### src/rtl/pcie_tl_cpl_tracker.sv
`default_nettype none
// ============================================================================
// Module   : pcie_tl_cpl_tracker
// Brief    : Completer-side TLP engine. Accepts Memory Read request headers,
//            tracks them in a slot table, hands them to the application, and
//            converts the application's multi-beat completion data into CplD
//            TLPs on a backpressured TX stream.
// Ports    : clk/rst            - clock, synchronous active-high reset
//            rx_req_*           - request header stream from the DLL
//            app_req_*          - request handed to the application
//            app_cpl_*          - completion data beats from the application
//            tx_*               - CplD TLP stream towards the DLL
//            outstanding_cnt    - number of occupied slots
//            err_unexp_cpl      - pulse: completion started on an empty slot
//            err_unsup_req      - pulse: non-MRd request discarded
// Revision : 1.0 - initial release
// ============================================================================
module pcie_tl_cpl_tracker #(
    parameter int          DATA_WIDTH   = 256,
    parameter int          HDR_WIDTH    = 128,
    parameter int          NUM_TAGS     = 8,
    parameter logic [15:0] COMPLETER_ID = 16'h0100
) (
    input  logic                          clk,
    input  logic                          rst,
    input  logic                          rx_req_valid,
    output logic                          rx_req_ready,
    input  logic [HDR_WIDTH-1:0]          rx_req_header,
    output logic                          app_req_valid,
    input  logic                          app_req_ready,
    output logic [$clog2(NUM_TAGS)-1:0]   app_req_slot,
    output logic [63:0]                   app_req_addr,
    output logic [10:0]                   app_req_len,
    input  logic                          app_cpl_valid,
    output logic                          app_cpl_ready,
    input  logic [$clog2(NUM_TAGS)-1:0]   app_cpl_slot,
    input  logic [DATA_WIDTH-1:0]         app_cpl_data,
    input  logic                          app_cpl_last,
    output logic                          tx_valid,
    input  logic                          tx_ready,
    output logic [HDR_WIDTH-1:0]          tx_header,
    output logic [DATA_WIDTH-1:0]         tx_data,
    output logic                          tx_sop,
    output logic                          tx_eop,
    output logic [$clog2(NUM_TAGS):0]     outstanding_cnt,
    output logic                          err_unexp_cpl,
    output logic                          err_unsup_req
);

    localparam int SLOT_W = $clog2(NUM_TAGS);
    localparam int CNT_W  = SLOT_W + 1;

    localparam logic [1:0] S_IDLE   = 2'd0;
    localparam logic [1:0] S_STREAM = 2'd1;
    localparam logic [1:0] S_DROP   = 2'd2;

    // Slot table: valid bits are reset, payload fields are only meaningful
    // while the corresponding valid bit is set.
    logic [NUM_TAGS-1:0] r_slot_vld;
    logic [15:0]         r_slot_reqid [NUM_TAGS];
    logic [7:0]          r_slot_tag   [NUM_TAGS];
    logic [9:0]          r_slot_len   [NUM_TAGS];
    logic [6:0]          r_slot_lad   [NUM_TAGS];

    logic [1:0]            r_state;
    logic [SLOT_W-1:0]     r_cur_slot;
    logic [CNT_W-1:0]      r_outstanding;
    logic                  r_app_req_valid;
    logic [SLOT_W-1:0]     r_app_req_slot;
    logic [63:0]           r_app_req_addr;
    logic [10:0]           r_app_req_len;
    logic                  r_tx_valid;
    logic [HDR_WIDTH-1:0]  r_tx_header;
    logic [DATA_WIDTH-1:0] r_tx_data;
    logic                  r_tx_sop;
    logic                  r_tx_eop;
    logic                  r_err_unexp;
    logic                  r_err_unsup;

    logic [9:0]            w_len_field;
    logic                  w_is_mrd;
    logic                  w_rx_acc;
    logic                  w_alloc;
    logic [SLOT_W-1:0]     w_alloc_slot;
    logic                  w_cpl_ready;
    logic                  w_cpl_acc;
    logic                  w_first;
    logic                  w_hit;
    logic                  w_emit;
    logic                  w_free;
    logic [SLOT_W-1:0]     w_free_slot;
    logic [HDR_WIDTH-1:0]  w_cpl_hdr;

    // ---------------- request side ----------------
    assign w_len_field = rx_req_header[109:100];
    assign w_is_mrd    = (rx_req_header[127:126] == 2'b00) && (rx_req_header[124:120] == 5'b00000);
    assign rx_req_ready = (~&r_slot_vld) & ~r_app_req_valid;
    assign w_rx_acc    = rx_req_valid & rx_req_ready;
    assign w_alloc     = w_rx_acc & w_is_mrd;

    // Lowest free slot: descending scan so the lowest index is written last.
    always_comb begin
        w_alloc_slot = '0;
        for (int i = NUM_TAGS - 1; i >= 0; i--) begin
            if (!r_slot_vld[i]) begin
                w_alloc_slot = SLOT_W'(i);
            end
        end
    end

    // ---------------- completion side ----------------
    assign w_cpl_ready = ~r_tx_valid | tx_ready;
    assign w_cpl_acc   = app_cpl_valid & w_cpl_ready;
    assign w_first     = (r_state == S_IDLE);
    assign w_hit       = r_slot_vld[app_cpl_slot];
    assign w_emit      = w_cpl_acc & ((w_first & w_hit) | (r_state == S_STREAM));
    assign w_free      = w_emit & app_cpl_last;
    // The slot number is only presented on the first beat; later beats use
    // the slot captured then.
    assign w_free_slot = w_first ? app_cpl_slot : r_cur_slot;

    always_comb begin
        w_cpl_hdr            = '0;
        w_cpl_hdr[127:125]   = 3'b010;
        w_cpl_hdr[124:120]   = 5'b01010;
        w_cpl_hdr[109:100]   = r_slot_len[app_cpl_slot];
        w_cpl_hdr[95:80]     = COMPLETER_ID;
        // Byte count is length*4 in 12 bits; a 1024-DW request wraps to 0.
        w_cpl_hdr[75:64]     = {r_slot_len[app_cpl_slot], 2'b00};
        w_cpl_hdr[63:48]     = r_slot_reqid[app_cpl_slot];
        w_cpl_hdr[47:40]     = r_slot_tag[app_cpl_slot];
        w_cpl_hdr[38:32]     = r_slot_lad[app_cpl_slot];
    end

    // Slot payload storage, written only on allocation.
    always_ff @(posedge clk) begin
        if (w_alloc) begin
            r_slot_reqid[w_alloc_slot] <= rx_req_header[95:80];
            r_slot_tag[w_alloc_slot]   <= rx_req_header[79:72];
            r_slot_len[w_alloc_slot]   <= w_len_field;
            r_slot_lad[w_alloc_slot]   <= rx_req_header[6:0];
        end
    end

    always_ff @(posedge clk) begin
        if (rst) begin
            r_slot_vld      <= '0;
            r_state         <= S_IDLE;
            r_cur_slot      <= '0;
            r_outstanding   <= '0;
            r_app_req_valid <= 1'b0;
            r_app_req_slot  <= '0;
            r_app_req_addr  <= '0;
            r_app_req_len   <= '0;
            r_tx_valid      <= 1'b0;
            r_tx_header     <= '0;
            r_tx_data       <= '0;
            r_tx_sop        <= 1'b0;
            r_tx_eop        <= 1'b0;
            r_err_unexp     <= 1'b0;
            r_err_unsup     <= 1'b0;
        end else begin
            // Free and allocate never hit the same slot: allocation picks from
            // the pre-edge free vector, freeing targets a currently valid slot.
            if (w_free) begin
                r_slot_vld[w_free_slot] <= 1'b0;
            end
            if (w_alloc) begin
                r_slot_vld[w_alloc_slot] <= 1'b1;
            end

            case ({w_alloc, w_free})
                2'b10:   r_outstanding <= r_outstanding + CNT_W'(1);
                2'b01:   r_outstanding <= r_outstanding - CNT_W'(1);
                default: r_outstanding <= r_outstanding;
            endcase

            if (w_alloc) begin
                r_app_req_valid <= 1'b1;
                r_app_req_slot  <= w_alloc_slot;
                r_app_req_addr  <= rx_req_header[63:0];
                r_app_req_len   <= {(w_len_field == 10'd0), w_len_field};
            end else if (app_req_ready) begin
                r_app_req_valid <= 1'b0;
            end

            r_err_unsup <= w_rx_acc & ~w_is_mrd;
            r_err_unexp <= w_cpl_acc & w_first & ~w_hit;

            if (w_cpl_acc) begin
                case (r_state)
                    S_IDLE: begin
                        if (w_hit) begin
                            r_cur_slot <= app_cpl_slot;
                            if (!app_cpl_last) r_state <= S_STREAM;
                        end else if (!app_cpl_last) begin
                            r_state <= S_DROP;
                        end
                    end
                    S_STREAM, S_DROP: begin
                        if (app_cpl_last) r_state <= S_IDLE;
                    end
                    default: r_state <= S_IDLE;
                endcase
            end

            // Output register loads whenever it is empty or being drained.
            if (w_cpl_ready) begin
                r_tx_valid  <= w_emit;
                r_tx_sop    <= w_emit & w_first;
                r_tx_eop    <= w_emit & app_cpl_last;
                r_tx_data   <= w_emit ? app_cpl_data : '0;
                r_tx_header <= (w_emit & w_first) ? w_cpl_hdr : '0;
            end
        end
    end

    assign app_req_valid   = r_app_req_valid;
    assign app_req_slot    = r_app_req_slot;
    assign app_req_addr    = r_app_req_addr;
    assign app_req_len     = r_app_req_len;
    assign app_cpl_ready   = w_cpl_ready;
    assign tx_valid        = r_tx_valid;
    assign tx_header       = r_tx_header;
    assign tx_data         = r_tx_data;
    assign tx_sop          = r_tx_sop;
    assign tx_eop          = r_tx_eop;
    assign outstanding_cnt = r_outstanding;
    assign err_unexp_cpl   = r_err_unexp;
    assign err_unsup_req   = r_err_unsup;

endmodule
`default_nettype wire

### config.mk
export PLATFORM = ihp-sg13g2
export DESIGN_NAME = pcie_tl_cpl_tracker
export DESIGN_NICKNAME = d
export VERILOG_FILES = /design/src/rtl/pcie_tl_cpl_tracker.sv
export SDC_FILE = /design/constraint.sdc
export NUM_CORES = 1
export LEC_CHECK = 0
export ABC_AREA = 1
export BUFFER_PORTS_ARGS = -buffer_cell sg13g2_buf_2
export CAP_MARGIN = 20
export CORE_MARGIN = 20
export CORE_UTILIZATION = 54
export DETAILED_ROUTE_END_ITERATION = 8
export HOLD_SLACK_MARGIN = 0.02
export PLACE_DENSITY = 0.84
export SYNTH_ARGS = -nofsm -noshare
export SYNTH_HDL_FRONTEND = slang
export SYNTH_SLANG_ARGS = --single-unit
### constraint.sdc
create_clock -name clk -period 1.5 [get_ports clk]
set_clock_uncertainty 0.05 [all_clocks]
set_input_delay 0.15 -clock clk [delete_from_list [all_inputs] [get_ports clk]]
set_output_delay 0.15 -clock clk [all_outputs]
set_load 0.02 [all_outputs]
After elaboration in Yosys (flattened, before gate mapping). Memory sizes are Yosys's and may differ from the RTL's. Index checks and enable logic that the tools add are counted.

$add $sub $neg: 2. Multiply operators: 0. Divide/modulo/power cells: 0. Magnitude comparators: 5. Equality and inequality tests: 6. Shift operators: 0. Muxes and demuxes: 30. Bitwise gates (word level): 20. Reduce and logical (&&, ||, !) cells: 14.

Operators by type and width (number): $mux W256 (1); $mux W127 (1); $mux W3 (9); $mux W8 (3); $lt A3 B4 Y1 const B (3); $and A1 B1 Y1 (11); $logic_not A10 Y1 (1); $and A8 B8 Y8 (1); $mux W2 (4); $not A8 Y8 (1); $or A8 B8 Y8 (1); $pmux W4 S2 (1); $reduce_and A8 Y1 (1); $mux W1 (7); $demux W1 S3 (2); $ge A3 B1 Y1 const B (2); $reduce_and A3 Y1 (2); $logic_not A5 Y1 (1); $add A4 B1 Y4 const B (1); $eq A2 B1 Y1 const B (2); $eq A2 B2 Y1 const B (2); $logic_not A2 Y1 (2); $ne A2 B2 Y1 const B (2); $not A1 Y1 (4); 8 further kinds (12).

Register bits after elaboration: 485. Latch bits: 0. Memory bits (writable): 328. ROM bits: 0. Input bits: 394. Output and inout bits: 474. Word-level logic and storage cells: 96. Memories: 4.

Memory list: r_slot_reqid (words 8, width 16, rd ports 1, clocked after memory_dff 0, wr ports 1, line 60) `logic [15:0] r_slot_reqid [NUM_TAGS];`; r_slot_len (words 8, width 10, rd ports 1, clocked after memory_dff 0, wr ports 1, line 62) `logic [9:0] r_slot_len [NUM_TAGS];`; r_slot_tag (words 8, width 8, rd ports 1, clocked after memory_dff 0, wr ports 1, line 61) `logic [7:0] r_slot_tag [NUM_TAGS];`; r_slot_lad (words 8, width 7, rd ports 1, clocked after memory_dff 0, wr ports 1, line 63) `logic [6:0] r_slot_lad [NUM_TAGS];`.

Depth between registers and ports, before layout. Gate-level depths: netlist (run 1).

Depth after elaboration: 14. Mapped depth: 17. Mapped depth without buffers: 14.

Least setup slack after synthesis (run 1). Ideal clock, no wire load.

Path kind: register to register. Start point: reg r_slot_vld[1]. End point: mem r_slot_len[1][2]. Library setup time: 128 ps. Arrival time: 1184 ps. Data required time: 1322 ps. Setup slack: 138 ps. Stages on the path, launching flop included: 14. Buffers on the path: 5. Period minus slack after synthesis: 1362 ps. Path through: dfrbpq_1 -> nand2_2 -> nor2_2 -> a21oi_2 -> nand3_1 -> buf_2 -> buf_8 -> inv_8 -> and2_1 -> buf_4 -> nand2_2 -> buf_8 -> buf_8 -> o21ai_1.

Cells in the longest elaborated chain, start to end: 7. Elaborated cells between the ends (all ways): 9. Those cells by class: 4 x mux; 3 x bitwise; 2 x reduce/logical.

RTL lines: start: declaration (line 59) `logic [NUM_TAGS-1:0] r_slot_vld;`; start signal: assignment (line 147) `r_slot_vld <= '0;`; start signal: indexed assignment (line 166) `r_slot_vld[w_free_slot] <= 1'b0;`; start signal: indexed assignment (line 169) `r_slot_vld[w_alloc_slot] <= 1'b1;`; $reduce_and A8 Y1 (line 97) `assign rx_req_ready = (~&r_slot_vld) & ~r_app_req_valid;`; $logic_not A1 Y1 (line 97); $and A1 B1 Y1 (line 97); via rx_req_ready (line 27) `output logic rx_req_ready,`; $and A1 B1 Y1 (line 98) `assign w_rx_acc = rx_req_valid & rx_req_ready;`; $and A1 B1 Y1 (line 99) `assign w_alloc = w_rx_acc & w_is_mrd;`; $mux W1 (line 137) `if (w_alloc) begin`; $mux W1 (implied by the code) (line 140) `r_slot_len[w_alloc_slot] <= w_len_field;`; end: declaration (line 62).

The timed path passes the listed nets, and every way through them passes these cells.

Final worst setup path (run 1).
Start point: reg r_slot_vld[7]. End point: reg r_slot_vld[5].

Cells in the longest elaborated chain, start to end: 14. Elaborated cells between the ends (all ways): 28. Those cells by class: 2 x order compare; 15 x mux; 8 x bitwise; 3 x reduce/logical.

RTL lines: $mux W3 (8 in series) (line 105) `if (!r_slot_vld[i]) begin`; $lt A3 B4 Y1 (implied by the code) / $ge A3 B1 Y1 (equally long branches) (line 169); $logic_and A1 B1 Y1 (implied by the code) (line 169); $mux W1 (implied by the code) (line 169); $demux W1 S3 (line 169); $or A8 B8 Y8 (no line); $mux W8 * (line 168) `if (w_alloc) begin`.

Mark *: on every way between the ends. The rest lies on a longest branch, timed or not. The select of a mux whose other input is x is not followed. A chain may end at the register's enable or synchronous reset.

==> impl_metrics.yaml, run 1 <==
floorplanning:
  dieArea_um2: 137300
  core.rowCount: 86
  die_w_um: 370.5
  die_y_um: 370.5
  coreArea_um2: 107400
  initial_utilization: 0.5494
  n_tap_cell: 0
  io_pins: 868
clock_tree:
  cts_tree: "done"
  clk_root_buffer_cell: "buf_16"
  cts.htree.levels: 4
  cts_buffer_depth: 3
  clk_pin_slew_ns: 0.03
  clock_latency_ns: 0.36
  clock-sinks: 726
  cts_buffers: 108
worst_setup_path:
  cpPeakStageDelay_ns: 0.23
  crit_path_end_kind: "flip-flop"
  reg2reg_depth: 15
  path_cells: "buf_1, inv_2, nand2_1, nand3_1, nand3_1, nand2_2, nand2_2, nand2_2, inv_4, nand2_2, buf_4, nor2_2, nand2_2, o21ai_1, a21oi_1"
  crit_type: "reg -> reg"
  critPathMaxFanout: 4
  cpMaxStageDelayCell: "o21ai_1"
  cp_data_required_time_ns: 1.68
  rr_endpoint: "r_slot_vld[5]$_SDFF_PP0_"
  cp.arrival_ns: 1.95
  crit_top_cell: "nand2_2"
  rr_startpoint: "r_slot_vld[7]$_SDFF_PP0_"
  r2r_slack_ns: -0.28
  critPathLaunchType: "flip-flop"
sta:
  hold_viol: 0
  min_period_over_period: 1.185
  tightest_slew_ns: 0.3315
  fin_tns_setup_ns: -55.81
  maxSlewViolCount: 0
  worst_slack_ns: -0.2773
  fanout_violations: 1
  slew_headroom: 0.8678
  clock.fmax_ghz: 0.5626
  setup_viol: 634
  rsz0062_at_grt: "yes"
  fin_crit_ns: 1.777
yosys:
  ys_seq_elements: 726
  synth_top_area_frac: 0.6031
  synth_comb_area_leader: "compound AO/OA/AOI/OAI gates"
  synth-main-ff-cell: "dfrbpq_1"
  synthXorXnorAreaFrac: 0.0007384
  synth_compound_area_frac: 0.1798
  netlist_area_um2: 58980
  muxShareOfSynthArea: 0
  yosys.area_share.simple: 0.1291
  postSynthCellCount: 3375
  synth_top_cell_by_area: "dfrbpq_1"
  synth_seq_area_share: 0.6031
  netlist_top_cells_count: "dfrbpq_1, o21ai_1, nand2_1"
  post-synth-top-count-cell: "dfrbpq_1"
  ys_types: 30
  ys_top_cells_by_area: "dfrbpq_1, o21ai_1, nand2_1"
  ys.warnings.count: 1
  syn_area_per_cell_um2: 17.48
min_path:
  min_from: "rx_req_header[88]"
  whs_path_depth: 3
  worstHoldPathType: "in -> reg"
  hold_end: "r_slot_reqid[6][8]$_DFFE_PP_"
global_routing:
  grt_usage: 0.1903
  grt_overflow: 0
  antenna_found_initial: 1
  grt_pass1_vias: 33970
  grt_pass1_wl_um: 293300
  grt_max_degree: 17
finish:
  num_antenna_cells: 0
  final_layout_size_suffix_gt1_frac: 0.2451
  area_growth_pct: 50.26
  fillers: 3141
  instances_no_fill: 5642
  nets: 6032
power:
  ir_drop_mv: 14.23
  powerDensity_nw_per_um2: 549.4
  p_leak_uw: 2.131
place:
  gp_congestion: 0.6711
  post-place-ws_ns: -0.2109
  port_buffers: 771
  dp_cells: 5135
  dp_hpwl_um: 127000
status:
  status: "finished, violations left"
  violations: "max-fanout violations, negative setup slack"
drt:
  firstDrtPassIters: 5
  wl_um: 240500
  routed_via_density: 6.908
  ant_nets: 0
  wl_per_cell_um: 42.63
  drc: 0
  drtIter0Drc: 4875
  num_vias: 38970
job:
  cap_violations: 0
[kinds of logic (layout without fill, tap and decap cells)]
family                 Yosys count  after routing
XOR/XNOR                         3              3
flip-flops                     726            726
AND/OR/NAND/NOR                961            961
other                            2            799
buffers and inverters          567           2037
AO/OA/AOI/OAI                 1116           1116
[repair_timing]
action | in CTS | in global routing
setup buffers | 13 | 39
gates resized for setup | 44 | 399
hold buffers | 338 | 4
endpoints found under the setup margin | 321 | 686
pin swaps | 8 | 55
endpoints found under the hold margin | 339 | 10
[critical path, delay by kind of cell, from the launching register on]
kind	cells	cell delay (ns)
simple gates	9	0.72
flops	1	0.21
buf+inv	4	0.31
compound gates	2	0.35
[metal layers]
layer	wire length, µm	up-vias	track usage
Metal1	-	15630	-
Metal2	101900	18230	0.4569
Metal3	88200	4672	0.2606
Metal4	46700	438	0.06442
Metal5	3662	-	0.005521
[flip-flops by register name, summed over array words and instances (netlist names)]
name	flops
err_unexp_cpl	1
r_slot_reqid	128
tx_data	256
tx_eop	1
r_slot_tag	64
r_state	2
r_slot_lad	56
tx_header	42
app_req_slot	3
app_req_valid	1
r_cur_slot	3
r_slot_len	80
outstanding_cnt	4
tx_valid	1
app_req_addr	64
err_unsup_req	1
r_slot_vld	8
app_req_len	11
[final cells by class]
| type | count | area (µm²) | share of cell area |
|---|---|---|---|
| Sequential cell | 726 | 35570 | 0.4014 |
| Timing Repair Buffer | 1715 | 22180 | 0.2503 |
| Multi-Input combinational cell | 2080 | 18760 | 0.2117 |
| Tie cell | 799 | 5799 | 0.06544 |
| Clock buffer | 113 | 5126 | 0.05784 |
| Inverter | 208 | 1168 | 0.01319 |
| Clock inverter | 1 | 7.258 | 0.00008190 |
[layout by cell type (no fill, tap or decap), types with 86 or more instances in the layout]
master	count
buf_2	861
tiehi	726
dfrbpq_1	721
o21ai_1	547
dlygate4sd3_1	342
nand2_1	326
a21oi_1	295
buf_1	286
a22oi_1	257
nor2_1	217
inv_1	200
buf_16	194
nand2b_1	169
buf_8	103
nand3_1	88
nand2_2	86
[report_power, final]
| group | total [µW] | switching (µW) | internal, µW |
|---|---|---|---|
| logic | 4290 | 2600 | 1690 |
| clock network | 17400 | 6440 | 10900 |
| registers | 27000 | 236 | 26800 |
| total | 48700 | 9270 | 39400 |
[how the worst max path moves through the flow]
stage | startpoint | endpoint | slack (ns) | cells past startpoint
6_report | r_slot_vld[7]$_SDFF_PP0_ | r_slot_vld[5]$_SDFF_PP0_ | -0.28 | 15
3_5_place_dp | rx_req_header[122] | r_slot_reqid[2][14]$_DFFE_PP_ | -0.21 | 11
5_1_grt | r_slot_vld[7]$_SDFF_PP0_ | r_slot_vld[4]$_SDFF_PP0_ | -0.34 | 16
3_3_place_gp | rx_req_header[122] | r_slot_reqid[2][6]$_DFFE_PP_ | -0.16 | 11
2_1_floorplan | r_slot_vld[1]$_SDFF_PP0_ | r_slot_len[1][2]$_DFFE_PP_ | 0.14 | 13
4_1_cts | r_slot_vld[0]$_SDFF_PP0_ | tx_data[194]$_SDFFE_PP0P_ | -0.02 | 15
[metrics by stage]
stage               utilization  instance area [µm²]  total power [µW]  hold WS (ns)
floorplan                     -                64760             28630        0.1883
global placement         0.6866                73710             29900        0.2234
detailed placement       0.6869                73740             29990        0.2274
CTS                      0.7904                84860             47150       0.02529
global route             0.8255                88620             49240       0.02218
finish                   0.8255                88620             48680       0.08693
Note: power is estimated with default switching activity, not from simulation.
==> run 2: changes to the inputs <==
--- a/config.mk
+++ b/config.mk
@@ -9,10 +9,10 @@
 export BUFFER_PORTS_ARGS = -buffer_cell sg13g2_buf_2
 export CAP_MARGIN = 20
 export CORE_MARGIN = 20
-export CORE_UTILIZATION = 54
+export CORE_UTILIZATION = 50
 export DETAILED_ROUTE_END_ITERATION = 8
 export HOLD_SLACK_MARGIN = 0.02
-export PLACE_DENSITY = 0.84
+export PLACE_DENSITY = 0.79
 export SYNTH_ARGS = -nofsm -noshare
 export SYNTH_HDL_FRONTEND = slang
 export SYNTH_SLANG_ARGS = --single-unit
==> run 2 against run 1 <==
Against the previous run: non-clock buffer count down 19; largest cell class unchanged; sequential share of layout area is 0.23 points lower; highest routed layer unchanged; largest power group unchanged; design area grew 0.58%; combinational power down 7.0%; global-route usage fell by 2.9 points; the run still ends with max-fanout violations, negative setup slack unresolved; register-to-register slack improved by 0.09 ns; total power decreased by 1.2%; routed wire length fell by 11%; die area up 7.1%; critical path depth decreased by 4.
==> impl_metrics.yaml, run 2 (synthesized netlist as in run 1, its figures left out) <==
status:
  status: "finished, violations left"
  violations: "max-fanout violations, negative setup slack"
clock_tree:
  clock_latency_ns: 0.35
  clock-sinks: 726
  cts.htree.levels: 4
  clk_root_buffer_cell: "buf_16"
  cts_buffers: 108
  cts_tree: "done"
  cts_buffer_depth: 3
  clk_pin_slew_ns: 0.03
worst_setup_path:
  cp.arrival_ns: 1.84
  crit_type: "reg -> reg"
  rr_endpoint: "r_slot_reqid[0][0]$_DFFE_PP_"
  crit_family: "simple AND/OR/NAND/NOR gates"
  crit_path_end_kind: "flip-flop"
  reg2reg_depth: 11
  crit_buf_inv: 4
  cp_data_required_time_ns: 1.65
  critPathMaxFanout: 8
  rr_startpoint: "r_slot_vld[7]$_SDFF_PP0_"
  path_cells: "nand2_2, nor2_2, a21oi_2, nand3_1, buf_8, nor2_2, buf_1, nand2_2, buf_16, buf_16, o21ai_1"
  r2r_slack_ns: -0.19
  critPathLaunchType: "flip-flop"
  cpMaxStageDelayCell: "dfrbpq_1"
  cpPeakStageDelay_ns: 0.21
finish:
  final_layout_size_suffix_gt1_frac: 0.2424
  largest_reg_flops: 256
  utilization: 0.7634
  area_growth_pct: 51.12
  layout_commonest_cell: "buf_2"
  num_antenna_cells: 0
  most-common-layout-cells: "buf_2, tiehi, dfrbpq_1, o21ai_1, dlygate4sd3_1"
  nets: 6013
drt:
  wl_per_cell_um: 38.01
  routed_via_density: 6.435
  wl_um: 213800
  drtIter0Drc: 4201
  firstDrtPassIters: 5
  num_vias: 36180
  ant_nets: 0
  drc: 0
place:
  dp_hpwl_um: 127200
  port_buffers: 771
  gp_congestion: 0.6697
min_path:
  whs_path_depth: 3
  worstHoldPathType: "in -> reg"
  hold_end: "r_slot_reqid[3][0]$_DFFE_PP_"
  min_from: "rx_req_header[80]"
sta:
  tightest_slew_ns: 0.3599
  min_period_over_period: 1.127
  setup_viol: 397
  maxSlewViolCount: 0
  clock.fmax_ghz: 0.5914
  slew_headroom: 0.8564
  worst_slack_ns: -0.1910
  hold_viol: 0
  rsz0062_at_grt: "yes"
  hold_ws_ns: 0.08566
  fin_crit_ns: 1.691
  fanout_violations: 1
floorplanning:
  io_pins: 868
  core.rowCount: 90
  n_tap_cell: 0
  dieArea_um2: 147000
  coreArea_um2: 116800
  initial_utilization: 0.5051
  die_w_um: 383.5
  die_y_um: 383.5
power:
  powerDensity_nw_per_um2: 539.8
  ir_drop_mv: 16.23
  p_leak_uw: 2.687
global_routing:
  grt_usage: 0.1613
  grt_overflow: 0
  antenna_found_initial: 0
  grt_max_degree: 17
  grt_pass1_vias: 32120
  grt_pass1_wl_um: 269600
job:
  cap_violations: 0
[run 2: worst max-delay path by stage]
| stage | slack, ns | end | depth (start not counted) | startpoint |
|---|---|---|---|---|
| floorplan | 0.14 | r_slot_len[1][2]$_DFFE_PP_ | 13 | r_slot_vld[1]$_SDFF_PP0_ |
| global placement | -0.11 | r_slot_reqid[7][3]$_DFFE_PP_ | 11 | rx_req_header[123] |
| detailed placement | -0.13 | r_slot_reqid[7][8]$_DFFE_PP_ | 12 | rx_req_header[123] |
| CTS | -0.02 | outstanding_cnt[3]$_SDFFE_PP0P_ | 13 | r_slot_vld[3]$_SDFF_PP0_ |
| global route | -0.34 | r_slot_reqid[0][2]$_DFFE_PP_ | 12 | r_slot_vld[5]$_SDFF_PP0_ |
| finish | -0.19 | r_slot_reqid[0][0]$_DFFE_PP_ | 11 | r_slot_vld[7]$_SDFF_PP0_ |
[run 2: timing repair]
action	CTS	global route
pin swaps	2	28
gates cloned	0	0
resized for setup	4	453
setup endpoints to repair	12	479
endpoints found under the hold margin	338	7
hold buffers	336	3
setup buffers	1	50
[run 2: final cells by class]
class | instances | area [µm²]
fillers | 3929 | 27630
repair buffers | 1696 | 22740
clock inverters | 1 | 7.258
multi-input cells | 2080 | 18720
tie cells | 799 | 5799
flip-flops and latches | 726 | 35570
inverters | 208 | 1165
clock buffers | 113 | 5126
[run 2: report_power, final]
part           internal [µW]  switching, µW  total [µW]
logic                   1640           2350        3990
registers              26800            210       27000
clock network          10900           6190       17100
total                  39400           8750       48100
[run 2: metal layers]
metal,GRT usage,vias to the layer above,wire length [µm]
Metal3,0.2288,3105,80900
Metal5,0.004527,-,2663
Metal2,0.3946,17250,100700
Metal1,-,15620,-
Metal4,0.03754,208,29540
[run 2: worst min-delay path, stage by stage]
cell     delay (ns)
buf_2          0.06
inv_1          0.15
o21ai_1        0.10
[run 2: metrics by stage]
| stage | power [µW] | worst slack, ns | cells | setup TNS (ns) | area (µm²) |
|---|---|---|---|---|---|
| 6_report | 48110 | -0.1910 | 5623 | -31.79 | 89130 |
| 5_1_grt | 48870 | -0.3427 | 5623 | -71.81 | 89130 |
| 4_1_cts | 47060 | -0.01978 | 5571 | -0.01978 | 84350 |
| 3_5_place_dp | 29980 | -0.1291 | 5120 | -22.55 | 73690 |
| 3_3_place_gp | 29920 | -0.1131 | 5118 | -17.40 | 73670 |
| 2_1_floorplan | 28630 | 0.1382 | 4172 | 0 | 64760 |
